--- config.mk ---
export PLATFORM = asap7
export DESIGN_NAME = gpr_writeback
export DESIGN_NICKNAME = d
export VERILOG_FILES = /design/src/rtl/gpr_pkg.sv /design/src/rtl/wb_fifo.sv /design/src/rtl/gpr_writeback.sv
export SDC_FILE = /design/constraint.sdc
export NUM_CORES = 1
export LEC_CHECK = 0
export ABC_AREA = 1
export BUFFER_PORTS_ARGS = -buffer_cell BUFx2_ASAP7_75t_R
export CAP_MARGIN = 20
export CORE_MARGIN = 1.2
export CORE_UTILIZATION = 34
export CORNER = TC
export CTS_CLUSTER_DIAMETER = 50
export CTS_CLUSTER_SIZE = 16
export DETAILED_ROUTE_END_ITERATION = 8
export PLACE_DENSITY = 0.51
export SYNTH_ARGS = -nofsm -noshare
export SYNTH_HDL_FRONTEND = slang
export SYNTH_SLANG_ARGS = --single-unit
--- constraint.sdc ---
# times in ps, capacitances in fF
create_clock -name clk -period 352 [get_ports clk]
set_clock_uncertainty 10 [all_clocks]
set_input_delay 35.2 -clock clk [delete_from_list [all_inputs] [get_ports clk]]
set_output_delay 35.2 -clock clk [all_outputs]
set_load 1 [all_outputs]
--- src/rtl/gpr_pkg.sv ---
// Shared types and sizes for the GPR writeback path.
package gpr_pkg;
    localparam int REG_NUM  = 10;
    localparam int ADDR_W   = 4;
    localparam int DATA_W   = 10;
    localparam int WB_DEPTH = 4;
    localparam int NUM_PUSH = 2;
    localparam int PTR_W    = $clog2(WB_DEPTH);
    localparam int CNT_W    = $clog2(WB_DEPTH + 1);

    typedef struct packed {
        logic [ADDR_W-1:0] addr;
        logic [DATA_W-1:0] data;
    } wb_entry_t;
endpackage

--- src/rtl/wb_fifo.sv ---
// In-order writeback queue: NUM_PUSH ordered push ports, one pop port.
module wb_fifo
    import gpr_pkg::*;
(
    input  logic                     clk,
    input  logic                     rst,
    input  logic      [NUM_PUSH-1:0] push_i,
    input  wb_entry_t [NUM_PUSH-1:0] push_entry_i,
    input  logic                     pop_i,
    output wb_entry_t                head_o,
    output logic      [CNT_W-1:0]    count_o
);
    wb_entry_t        mem_q [WB_DEPTH];
    logic [PTR_W-1:0] wptr_q, wptr_d, rptr_q, rptr_d;
    logic [CNT_W-1:0] count_q, count_d, n_push;
    logic [PTR_W-1:0] slot [NUM_PUSH];

    // Lower-numbered ports take the earlier slots, so port 0 is popped first.
    always_comb begin
        n_push = '0;
        for (int i = 0; i < NUM_PUSH; i++) begin
            slot[i] = wptr_q + PTR_W'(n_push);
            n_push  = n_push + CNT_W'(push_i[i]);
        end
        wptr_d  = wptr_q + PTR_W'(n_push);
        rptr_d  = rptr_q + PTR_W'(pop_i);
        count_d = count_q + n_push - CNT_W'(pop_i);
    end

    always_ff @(posedge clk) begin
        for (int i = 0; i < NUM_PUSH; i++)
            if (push_i[i]) mem_q[slot[i]] <= push_entry_i[i];
    end

    always_ff @(posedge clk or negedge rst) begin
        if (!rst) begin
            wptr_q  <= '0;
            rptr_q  <= '0;
            count_q <= '0;
        end else begin
            wptr_q  <= wptr_d;
            rptr_q  <= rptr_d;
            count_q <= count_d;
        end
    end

    assign head_o  = mem_q[rptr_q];
    assign count_o = count_q;
endmodule

--- src/rtl/gpr_writeback.sv ---
// Merges ALU and load results into one registered GPR write port.
module gpr_writeback
    import gpr_pkg::*;
(
    input  logic              clk,
    input  logic              rst,
    input  logic              alu_valid,
    output logic              alu_ready,
    input  logic [ADDR_W-1:0] alu_addr,
    input  logic [DATA_W-1:0] alu_data,
    input  logic              mem_valid,
    output logic              mem_ready,
    input  logic [ADDR_W-1:0] mem_addr,
    input  logic [DATA_W-1:0] mem_data,
    output logic              write,
    output logic [ADDR_W-1:0] inaddr,
    output logic [DATA_W-1:0] indata,
    output logic [CNT_W-1:0]  pending,
    output logic              busy,
    output logic              addr_err,
    input  logic              clr_err
);
    wb_entry_t                head;
    logic      [CNT_W-1:0]    count;
    wb_entry_t [NUM_PUSH-1:0] entry;
    logic      [NUM_PUSH-1:0] xfer, addr_ok, push;
    logic                     pop, err_d;
    logic                     write_q;
    logic      [ADDR_W-1:0]   inaddr_q;
    logic      [DATA_W-1:0]   indata_q;
    logic                     err_q;

    // MEM yields the last free slot to ALU so two pushes never overflow.
    assign alu_ready = count < CNT_W'(WB_DEPTH);
    assign mem_ready = (count < CNT_W'(WB_DEPTH - 1)) ||
                       ((count == CNT_W'(WB_DEPTH - 1)) && !alu_valid);

    assign entry[0] = '{addr: alu_addr, data: alu_data};
    assign entry[1] = '{addr: mem_addr, data: mem_data};
    assign xfer     = {mem_valid & mem_ready, alu_valid & alu_ready};

    for (genvar i = 0; i < NUM_PUSH; i++) begin : g_chk
        assign addr_ok[i] = entry[i].addr < ADDR_W'(REG_NUM);
        assign push[i]    = xfer[i] & addr_ok[i];
    end

    assign pop   = count != '0;
    assign err_d = (|(xfer & ~addr_ok)) ? 1'b1 : (clr_err ? 1'b0 : err_q);

    wb_fifo u_fifo (
        .clk          (clk),
        .rst          (rst),
        .push_i       (push),
        .push_entry_i (entry),
        .pop_i        (pop),
        .head_o       (head),
        .count_o      (count)
    );

    always_ff @(posedge clk or negedge rst) begin
        if (!rst) begin
            write_q  <= 1'b0;
            inaddr_q <= '0;
            indata_q <= '0;
            err_q    <= 1'b0;
        end else begin
            write_q  <= pop;
            inaddr_q <= pop ? head.addr : '0;
            indata_q <= pop ? head.data : '0;
            err_q    <= err_d;
        end
    end

    assign write    = write_q;
    assign inaddr   = inaddr_q;
    assign indata   = indata_q;
    assign pending  = count;
    assign busy     = (count != '0) || write_q;
    assign addr_err = err_q;
endmodule

==> impl_metrics.py, run 1 <==
metrics = {
    "sta": {
        "hold_violations": 0,
        "rsz0062_at_grt": "no",
        "setup_violations": 0,
        "period_minus_slack_ps": 334.5,
        "fmax_mhz": 2990,
        "relSlewSlack": 0.4531,
        "tns_ps": 0,
        "fin_crit_sh": 0.9502,
        "slew_violations": 0,
        "worst_pin_slew_ps": 175.0,
    },
    "power": {
        "p_leak_nw": 64.72,
        "peakVddDrop_uv": 5486,
        "p_per_area_mw_per_mm2": 20810,
        "power_mw": 1.811,
        "p_sw_uw": 788.6,
        "pwr-share-seq": 0.321,
        "combPwrFrac": 0.568,
        "switching_share": 0.4355,
        "clockPowerShare": 0.111,
        "power.internal_mw": 1.022,
    },
    "die": {
        "die_y_um": 17.30,
        "die_w_um": 17.30,
        "dieArea_um2": 299.3,
        "io_pins": 55,
        "start_util": 0.3486,
        "core_area_um2": 216.5,
        "fp-row-count": 54,
    },
    "finish": {
        "layout_commonest_cell": "NAND2x1",
        "fin_nets": 747,
        "synthToLayoutAreaGrowth_pct": 15.30,
        "regArea_um2": 25.05,
        "final.fill_count": 1123,
        "layout_common_cells": "109 x NAND2x1, 89 x BUFx2, 86 x INVx1, 86 x OAI21x1, 73 x AO21x1",
        "utilization": 0.4020,
        "drive_gt1_frac": 0.2301,
        "antennaDiodeCount": 0,
        "multiInputGateArea_um2": 42.50,
    },
    "yosys": {
        "synth_warnings": 1,
        "synth_cell_types": 28,
        "postSynth.asyncResetShare": 0.2911,
        "synthCells": 604,
        "ys.flop_type": "DFFHQNx1",
        "avgSynthCellArea_um2": 0.1250,
        "synth_top_area_cell": "DFFHQNx1",
        "ys_seq_elements": 79,
        "synth_top_area_share": 0.2163,
        "seq_area_frac_synth": 0.3319,
        "syn_area_um2": 75.48,
        "synthTopCellsByArea": "DFFHQNx1 22%, OAI21x1 13%, NAND2x1 13%, DFFASRHQNx1 12%, AO21x1 8.5%",
    },
    "setup_path": {
        "worstPathRequired_ps": 396,
        "ff2ff_path_depth": 9,
        "slowest_stage": "DFFASRHQNx1",
        "worst-path-max-fanout": 34,
        "path_class": "register to register",
        "critPathCaptureType": "register",
        "cp.arrival_ps": 378,
        "path_cells": "BUFx6f -> AND2x2 -> NAND3x1 -> NAND2x1 -> NAND2x2 -> BUFx6f -> OAI21x1 -> OAI21x1 -> BUFx2",
        "cp-start-kind": "register",
        "max_stage_delay_ps": 63,
    },
    "global_routing": {
        "grt_overflow_total": 0,
        "first_global_vias": 5039,
        "track_usage": 0.07038,
        "grt_pass1_wl_um": 2679,
        "grt_max_degree": 35,
    },
    "cts": {
        "post_cts_resized": 0,
        "cts_tree": "built",
        "h-tree-depth": 3,
        "clock-sinks": 79,
        "cts_root_buffer": "BUFx4",
        "clkSlewWorstSetupHoldPaths_ps": 26,
        "cts_max_path_buffers": 2,
        "cts_buffers": 9,
        "clock_latency_ps": 65,
    },
    "placed_design": {
        "gp_congestion": 0.5445,
        "hpwl_um": 1251,
        "port_buffers": 54,
    },
    "routing": {
        "route.detailed.drc": 0,
        "vias": 5275,
        "ant_nets": 0,
        "wl_um": 1694,
        "first_pass_iters": 6,
        "drtIter0Drc": 102,
        "vias_per_cell": 6.394,
        "wl_per_cell_um": 2.053,
    },
    "flow_run": {
        "max-cap-violations": 0,
    },
    "run_status": {
        "status": "completed",
    },
    "hold_path": {
        "min_path_cells": 4,
        "hp-class": "primary input to register",
    },
}
stage by stage:
stage	cells	area, µm²	hold WS (ps)	setup WS (ps)
after floorplan	626	76.62	4.037	1.467
after global placement	775	82.39	46.25	10.03
after detailed placement	775	82.39	46.64	6.249
after CTS	821	86.65	0.5079	3.391
after global routing	825	87.03	0.5373	5.137
final	825	87.03	2.569	17.54
cell type report:
class	instances	area share
multi-input cells	396	0.4884
flip-flops and latches	79	0.2878
well taps	108	0.03619
clock buffers	14	0.02195
inverters	88	0.04507
repair buffers	116	0.1081
clock inverters	1	0.001005
tie cells	23	0.01156
kinds of logic after synthesis:
family	share of synthesized area
fa+ha+maj	0.002704
compound gates	0.2936
flops	0.3319
other cells	0.0005795
simple gates	0.2498
xor+xnor	0.01700
buf+inv	0.1045
path summary, 6_finish.rpt:
kind | to | startpoint | slack (ps)
worst min-delay path | u_fifo.mem_q[3][0]$_DFFE_PP_ | alu_data[0] | 3
worst max register to register | u_fifo.mem_q[1][10]$_DFFE_PP_ | u_fifo.count_o[2]$_DFF_PN0_ | 18
min in group asynchronous | inaddr[3]$_DFF_PN0_ | rst | 3
worst max-delay path | u_fifo.mem_q[1][10]$_DFFE_PP_ | u_fifo.count_o[2]$_DFF_PN0_ | 18
worst min register to register | u_fifo.mem_q[3][2]$_DFFE_PP_ | u_fifo.mem_q[3][2]$_DFFE_PP_ | 53
max in group asynchronous | indata[5]$_DFF_PN0_ | rst | 303
routing by layer:
layer  track usage  vias to the layer above  wire, µm
M4         0.01415                       52        92
M7               0                        -         0
M1               -                     2121         -
M5         0.02420                        0        63
M6               0                        0         0
M3          0.1331                      203       790
M2          0.1720                     2899       748
power groups by stage:
stage                     Clock (mW)  Combinational (mW)  Sequential (mW)
final                          0.201                1.03            0.582
after global routing           0.213                1.09            0.591
after CTS                      0.204                1.03            0.584
after detailed placement           0                1.02            0.596
after global placement             0                1.02            0.596
after floorplan                    0               0.891            0.582
worst max-delay path: cells and delay by family (launching register included):
kind / cells / cell delay [ps]
compound gates: 2 / 38
buf+inv: 3 / 76
flops: 1 / 63
simple gates: 4 / 109
state kept, by name, indices dropped and copies added, names as in the netlist:
signal,count
addr_err,1
inaddr,4
indata,10
u_fifo.count_o,3
u_fifo.mem_q,56
u_fifo.rptr_q,2
u_fifo.wptr_q,2
write,1
synthesized netlist by cell type, types with 2 or more instances:
cell type	instances
NAND2x1	109
INVx1	86
OAI21x1	86
AO21x1	73
DFFHQNx1	56
AOI21x1	43
NAND3x1	30
DFFASRHQNx1	23
BUFx2	20
NOR2x1	19
NAND2x2	12
BUFx3	11
XOR2x2	7
OA21x2	6
BUFx4f	4
AND2x2	3
BUFx12f	3
BUFx6f	2
NOR2x2	2
repair_timing:
item	CTS	global route
setup endpoints to repair	0	36
setup buffers	0	2
hold buffers	31	2
hold endpoints to repair	52	3
(Power assumes the default switching activity.)
==> run 2: changes to the inputs <==
--- a/config.mk
+++ b/config.mk
@@ -14,7 +14,9 @@
 export CTS_CLUSTER_DIAMETER = 50
 export CTS_CLUSTER_SIZE = 16
 export DETAILED_ROUTE_END_ITERATION = 8
-export PLACE_DENSITY = 0.51
+export PLACE_DENSITY = 0.5
 export SYNTH_ARGS = -nofsm -noshare
 export SYNTH_HDL_FRONTEND = slang
+export SYNTH_HIERARCHICAL = 1
+export SYNTH_MINIMUM_KEEP_SIZE = 0
 export SYNTH_SLANG_ARGS = --single-unit
==> constraint.sdc (replaced) <==
# times in ps, capacitances in fF
create_clock -name clk -period 430 [get_ports clk]
set_clock_uncertainty 10 [all_clocks]
set_input_delay 43 -clock clk [delete_from_list [all_inputs] [get_ports clk]]
set_output_delay 43 -clock clk [all_outputs]
set_load 1 [all_outputs]
==> run 2 against run 1 <==
  * Fmax shrank 15%
  * Synthesized cell count increased by 2.0%
  * Power down 18%
  * First-iteration DRC count decreased by 63%
==> impl_metrics.py, run 2 <==
metrics = {
    "yosys": {
        "postSynth.asyncResetShare": 0.2911,
        "synthTopCellsByArea": "DFFHQNx1 22%, NAND2x1 16%, DFFASRHQNx1 12%, OAI21x1 7.1%, AO21x1 6.5%",
        "synth_cell_types": 31,
        "synthTopCellsByCount": "137 x NAND2x1, 87 x INVx1, 56 x AO21x1, 56 x DFFHQNx1, 46 x OAI21x1",
        "ys.flop_type": "DFFHQNx1",
        "synth_fa_ha_area_frac": 0.004452,
        "synth-compound-area-share": 0.1820,
        "seq_area_frac_synth": 0.3326,
        "synth_warnings": 33,
        "synth_top_area_cell": "DFFHQNx1",
        "synth_xor_area_frac": 0.02787,
        "avgSynthCellArea_um2": 0.1223,
        "synth_top_area_share": 0.2168,
        "yosys.cell_count.top_type": "NAND2x1",
        "ys_seq_elements": 79,
        "yosys.area_share.simple": 0.3531,
        "syn_area_um2": 75.32,
        "synthCells": 616,
        "synth_comb_area_leader": "simple AND/OR/NAND/NOR gates",
    },
    "sta": {
        "slew_violations": 0,
        "setup_violations": 0,
        "tns_ps": 0,
        "relSlewSlack": 0.5783,
        "fin_crit_sh": 0.9187,
        "worst_pin_slew_ps": 134.9,
        "period_minus_slack_ps": 395.0,
        "rsz0062_at_grt": "no",
        "fmax_mhz": 2531,
        "setup_slack_ps": 34.96,
        "hold_violations": 0,
    },
    "finish": {
        "drive_gt1_frac": 0.3081,
        "antennaDiodeCount": 0,
        "layout_common_cells": "137 x NAND2x1, 87 x INVx1, 62 x BUFx2",
        "synthToLayoutAreaGrowth_pct": 12.12,
        "largest_register_ffs": 56,
        "fin_nets": 730,
        "final_cells": 809,
        "layout_commonest_cell": "NAND2x1",
    },
    "setup_path": {
        "r2r_setup_slack_ps": 35,
        "worstPathRequired_ps": 471,
        "max_stage_delay_ps": 68,
        "cp-start-kind": "register",
        "critPathBufInv": 1,
        "critPathCaptureType": "register",
        "critical_path.most_common_cell": "XOR2x2",
        "crit_family": "XOR/XNOR gates",
        "cp.arrival_ps": 436,
        "worst-path-max-fanout": 5,
        "slowest_stage": "DFFASRHQNx1",
        "path_cells": "INVx1 -> NOR2x2 -> OAI21x1 -> NOR2x1 -> XOR2x2 -> XOR2x2 -> OR2x2 -> FAx1 -> XOR2x2 -> XOR2x2",
        "path_class": "register to register",
    },
    "routing": {
        "drtIter0Drc": 38,
        "wl_per_cell_um": 2.048,
        "vias_per_cell": 6.252,
        "first_pass_iters": 3,
        "route.detailed.drc": 0,
        "vias": 5058,
        "wl_um": 1657,
        "ant_nets": 0,
    },
    "die": {
        "die_y_um": 17.28,
        "io_pins": 55,
        "fp-row-count": 54,
        "dieArea_um2": 298.7,
        "die_w_um": 17.28,
        "core_area_um2": 215.7,
        "start_util": 0.3491,
    },
    "placed_design": {
        "port_buffers": 54,
        "post-place-ws_ps": 36.32,
        "gp_congestion": 0.5229,
        "hpwl_um": 1122,
        "dp_cells": 788,
    },
    "cts": {
        "clock_latency_ps": 65,
        "cts_max_path_buffers": 2,
        "cts_buffers": 9,
        "post-cts-setup-buffers": 0,
        "h-tree-depth": 3,
        "post_cts_resized": 0,
        "hold_buffers": 5,
        "clock-sinks": 79,
        "cts_tree": "built",
        "clkSlewWorstSetupHoldPaths_ps": 25,
        "cts_root_buffer": "BUFx4",
    },
    "global_routing": {
        "grt_pass1_wl_um": 2523,
        "grt_max_degree": 30,
        "track_usage": 0.06862,
        "first_global_vias": 4832,
        "grt_overflow_total": 0,
    },
    "power": {
        "p_leak_nw": 65.48,
        "power_mw": 1.487,
        "p_per_area_mw_per_mm2": 17610,
        "peakVddDrop_uv": 4536,
    },
    "flow_run": {
        "max-cap-violations": 0,
    },
    "hold_path": {
        "hp-class": "primary input to register",
    },
    "run_status": {
        "status": "completed",
    },
}
==> run 2: changes by cell type in the layout (fill, tap and decap cells not counted), sizes merged, moves of 27 or more <==
cell	before	now
NAND2	121	148
AND2	3	30
OAI21	86	46
BUF	130	96
OR2	0	30
AOI21	43	5
==> run 2: per-layer routing <==
layer | global-route usage | vias to the layer above | wire, µm
M7 | 0 | - | 0
M6 | 0 | 0 | 0
M5 | 0.01748 | 0 | 42
M4 | 0.01506 | 45 | 77
M3 | 0.1413 | 183 | 796
M2 | 0.1588 | 2803 | 740
M1 | - | 2027 | -
==> run 2: area by class of cell <==
| cell class | count | area, µm² |
|---|---|---|
| clock buffer | 15 | 1.895 |
| clock inverter | 1 | 0.07290 |
| fill | 1114 | 131.3 |
| inverter | 90 | 4.024 |
| multi-input combinational | 412 | 42.73 |
| sequential | 79 | 25.05 |
| tap | 108 | 3.149 |
| tie | 23 | 1.006 |
| timing repair buffer | 81 | 6.517 |
==> run 2: final timing paths <==
kind                       depth (start not counted)                          start                       endpoint
max                                               10    u_fifo/count_o[2]$_DFF_PN0_    u_fifo/count_o[2]$_DFF_PN0_
min                                                4                    mem_addr[3]           addr_err$_DFFE_PN0P_
max reg2reg                                       10    u_fifo/count_o[2]$_DFF_PN0_    u_fifo/count_o[2]$_DFF_PN0_
min reg2reg                                        2  u_fifo/mem_q[3][12]$_DFFE_PP_  u_fifo/mem_q[3][12]$_DFFE_PP_
max in group asynchronous                          4                            rst            indata[3]$_DFF_PN0_
min in group asynchronous                          3                            rst     u_fifo/rptr_q[0]$_DFF_PN0_
==> run 2: cells by family after synthesis <==
| family | after synthesis |
|---|---|
| other | 2 |
| flip-flops | 79 |
| AND/OR/NAND/NOR | 262 |
| adder cells (fa/ha/maj) | 2 |
| XOR/XNOR | 13 |
| AO/OA/AOI/OAI | 135 |
| buffers and inverters | 123 |
==> run 2: where the power goes <==
part / total [mW] / switching [mW] / internal [mW]
clock: 0.160 / 0.0780 / 0.0824
combinational: 0.848 / 0.455 / 0.393
sequential: 0.478 / 0.0631 / 0.415
total: 1.49 / 0.596 / 0.891
==> run 2: worst min-delay path, delay by kind of cell <==
family                 cells  cell delay [ps]
buffers and inverters      2               36
AO/OA/AOI/OAI              2               18
==> run 2: through the flow <==
| stage | util | hold WS [ps] | area [µm²] |
|---|---|---|---|
| floorplan | - | 11.84 | 76.24 |
| global placement | 0.3806 | 55.04 | 82.11 |
| detailed placement | 0.3806 | 55.38 | 82.11 |
| CTS | 0.3915 | 4.487 | 84.45 |
| global route | 0.3915 | 2.844 | 84.45 |
| finish | 0.3915 | 6.045 | 84.45 |
==> run 3: changes to the inputs <==
--- a/config.mk
+++ b/config.mk
@@ -6,15 +6,18 @@
 export NUM_CORES = 1
 export LEC_CHECK = 0
 export ABC_AREA = 1
+export ABC_CLOCK_PERIOD_IN_PS = 395
 export BUFFER_PORTS_ARGS = -buffer_cell BUFx2_ASAP7_75t_R
 export CAP_MARGIN = 20
+export CELL_PAD_IN_SITES_DETAIL_PLACEMENT = 1
+export CELL_PAD_IN_SITES_GLOBAL_PLACEMENT = 2
 export CORE_MARGIN = 1.2
 export CORE_UTILIZATION = 34
 export CORNER = TC
 export CTS_CLUSTER_DIAMETER = 50
 export CTS_CLUSTER_SIZE = 16
 export DETAILED_ROUTE_END_ITERATION = 8
-export PLACE_DENSITY = 0.5
+export PLACE_DENSITY = 0.7
 export SYNTH_ARGS = -nofsm -noshare
 export SYNTH_HDL_FRONTEND = slang
 export SYNTH_HIERARCHICAL = 1
==> constraint.sdc (replaced) <==
# times in ps, capacitances in fF
create_clock -name clk -period 395 [get_ports clk]
set_clock_uncertainty 10 [all_clocks]
set_input_delay 39.5 -clock clk [delete_from_list [all_inputs] [get_ports clk]]
set_output_delay 39.5 -clock clk [all_outputs]
set_load 1 [all_outputs]
==> run 3 against run 2 <==
  * Power grew 13%
  * Combinational power up 12%
  * Largest cell class unchanged
  * Worst setup slack got worse by 21 ps
  * Core utilization grew 0.88 points
==> impl_metrics.py, run 3 (synthesis gave the netlist of run 2 again) <==
metrics = {
    "die": {
        "core_area_um2": 215.7,
        "die_y_um": 17.28,
        "fp-row-count": 54,
        "die_w_um": 17.28,
        "io_pins": 55,
        "dieArea_um2": 298.7,
        "start_util": 0.3491,
    },
    "finish": {
        "regArea_um2": 25.05,
        "layout_common_cells": "137 x NAND2x1, 86 x INVx1, 66 x BUFx2",
        "final_area_um2": 86.34,
        "multiInputGateArea_um2": 42.73,
        "synthToLayoutAreaGrowth_pct": 14.63,
        "layout_commonest_cell": "NAND2x1",
        "antennaDiodeCount": 0,
        "final.fill_count": 1371,
        "fin_nets": 743,
        "largest_register_ffs": 56,
        "drive_gt1_frac": 0.3221,
    },
    "placed_design": {
        "post-place-ws_ps": 8.146,
        "gp_congestion": 0.5285,
        "port_buffers": 54,
        "hpwl_um": 1221,
        "place_area_um2": 82.81,
    },
    "cts": {
        "clkSlewWorstSetupHoldPaths_ps": 25,
        "cts_buffers": 9,
        "clock_latency_ps": 66,
        "cts_tree": "built",
        "h-tree-depth": 3,
        "cts_max_path_buffers": 2,
        "post-cts-setup-buffers": 0,
        "clock-sinks": 79,
        "cts_root_buffer": "BUFx4",
    },
    "routing": {
        "ant_nets": 0,
        "wl_um": 1798,
        "wl_per_cell_um": 2.187,
        "vias": 5116,
        "first_pass_iters": 4,
        "vias_per_cell": 6.224,
        "drtIter0Drc": 53,
        "route.detailed.drc": 0,
    },
    "power": {
        "p_leak_nw": 68.62,
        "power_mw": 1.685,
        "p_per_area_mw_per_mm2": 19520,
        "peakVddDrop_uv": 5476,
    },
    "sta": {
        "fmax_mhz": 2625,
        "relSlewSlack": 0.5594,
        "slew_violations": 0,
        "fin_crit_sh": 0.9644,
        "period_minus_slack_ps": 380.9,
        "worst_pin_slew_ps": 141.0,
        "setup_violations": 0,
        "hold_violations": 0,
        "setup_slack_ps": 14.06,
        "holdWs_ps": 3.533,
        "rsz0062_at_grt": "no",
        "tns_ps": 0,
    },
    "setup_path": {
        "r2r_start": "u_fifo/count_o[2]$_DFF_PN0_",
        "cp.arrival_ps": 422,
        "startpoint": "u_fifo/count_o[2]$_DFF_PN0_",
        "worstPathRequired_ps": 436,
        "worst-path-max-fanout": 5,
        "path_class": "register to register",
        "cp-start-kind": "register",
        "critPathCaptureType": "register",
    },
    "run_status": {
        "status": "completed",
    },
    "global_routing": {
        "grt_overflow_total": 0,
        "grt_max_degree": 30,
        "grt_pass1_wl_um": 2775,
        "first_global_vias": 5129,
        "track_usage": 0.07483,
    },
    "hold_path": {
        "hp-class": "primary input to asynchronous set/reset pin",
    },
    "flow_run": {
        "max-cap-violations": 0,
    },
}
==> run 3: power breakdown <==
group | switching [mW] | internal, mW
Clock | 0.0911 | 0.130
Sequential | 0.0626 | 0.451
Combinational | 0.509 | 0.441
==> run 3: area by class of cell <==
cell class	count	share of cell area
inverters	90	0.04677
well taps	108	0.03647
clock inverters	1	0.001013
multi-input cells	412	0.4949
clock buffers	15	0.02955
flip-flops and latches	79	0.2901
repair buffers	94	0.08950
tie cells	23	0.01165
==> run 3: final timing paths <==
kind | endpoint | slack (ps) | cells after the start
max in group asynchronous | addr_err$_DFFE_PN0P_ | 291 | 5
min in group clk | u_fifo/mem_q[0][1]$_DFFE_PP_ | 4 | 4
hold reg to reg | u_fifo/mem_q[3][6]$_DFFE_PP_ | 55 | 2
hold / removal | indata[9]$_DFF_PN0_ | 4 | 4
setup / recovery | u_fifo/count_o[2]$_DFF_PN0_ | 14 | 11
setup reg to reg | u_fifo/count_o[2]$_DFF_PN0_ | 14 | 11
==> run 3: stage by stage <==
step | utilization | instances
3_3_place_gp | 0.3839 | 794
2_1_floorplan | - | 637
6_report | 0.4002 | 822
3_5_place_dp | 0.3839 | 794
4_1_cts | 0.3992 | 819
5_1_grt | 0.4002 | 822
==> run 3: routing by layer <==
layer / wire [µm] / track usage / up-vias
M1: - / - / 2052
M2: 780 / 0.1731 / 2853
M3: 901 / 0.1562 / 161
M4: 71 / 0.01272 / 50
M5: 44 / 0.02030 / 0
M6: 0 / 0 / 0
M7: 0 / 0 / -
==> run 3: worst max-delay path, stage by stage (launching register included) <==
cell and delay (ps):
DFFASRHQNx1 71, INVx2 23, INVx1 15, AND2x2 24, INVx1 11, NOR2x1 24
XOR2x2 44, XOR2x2 30, OR2x2 25, FAx1 23, XOR2x2 33, XOR2x2 33
==> run 3: what timing repair did <==
action,4_1_cts,5_1_grt
endpoints found under the hold margin,25,4
endpoints found under the setup margin,0,8
hold buffers,9,3
gates resized for setup,0,1
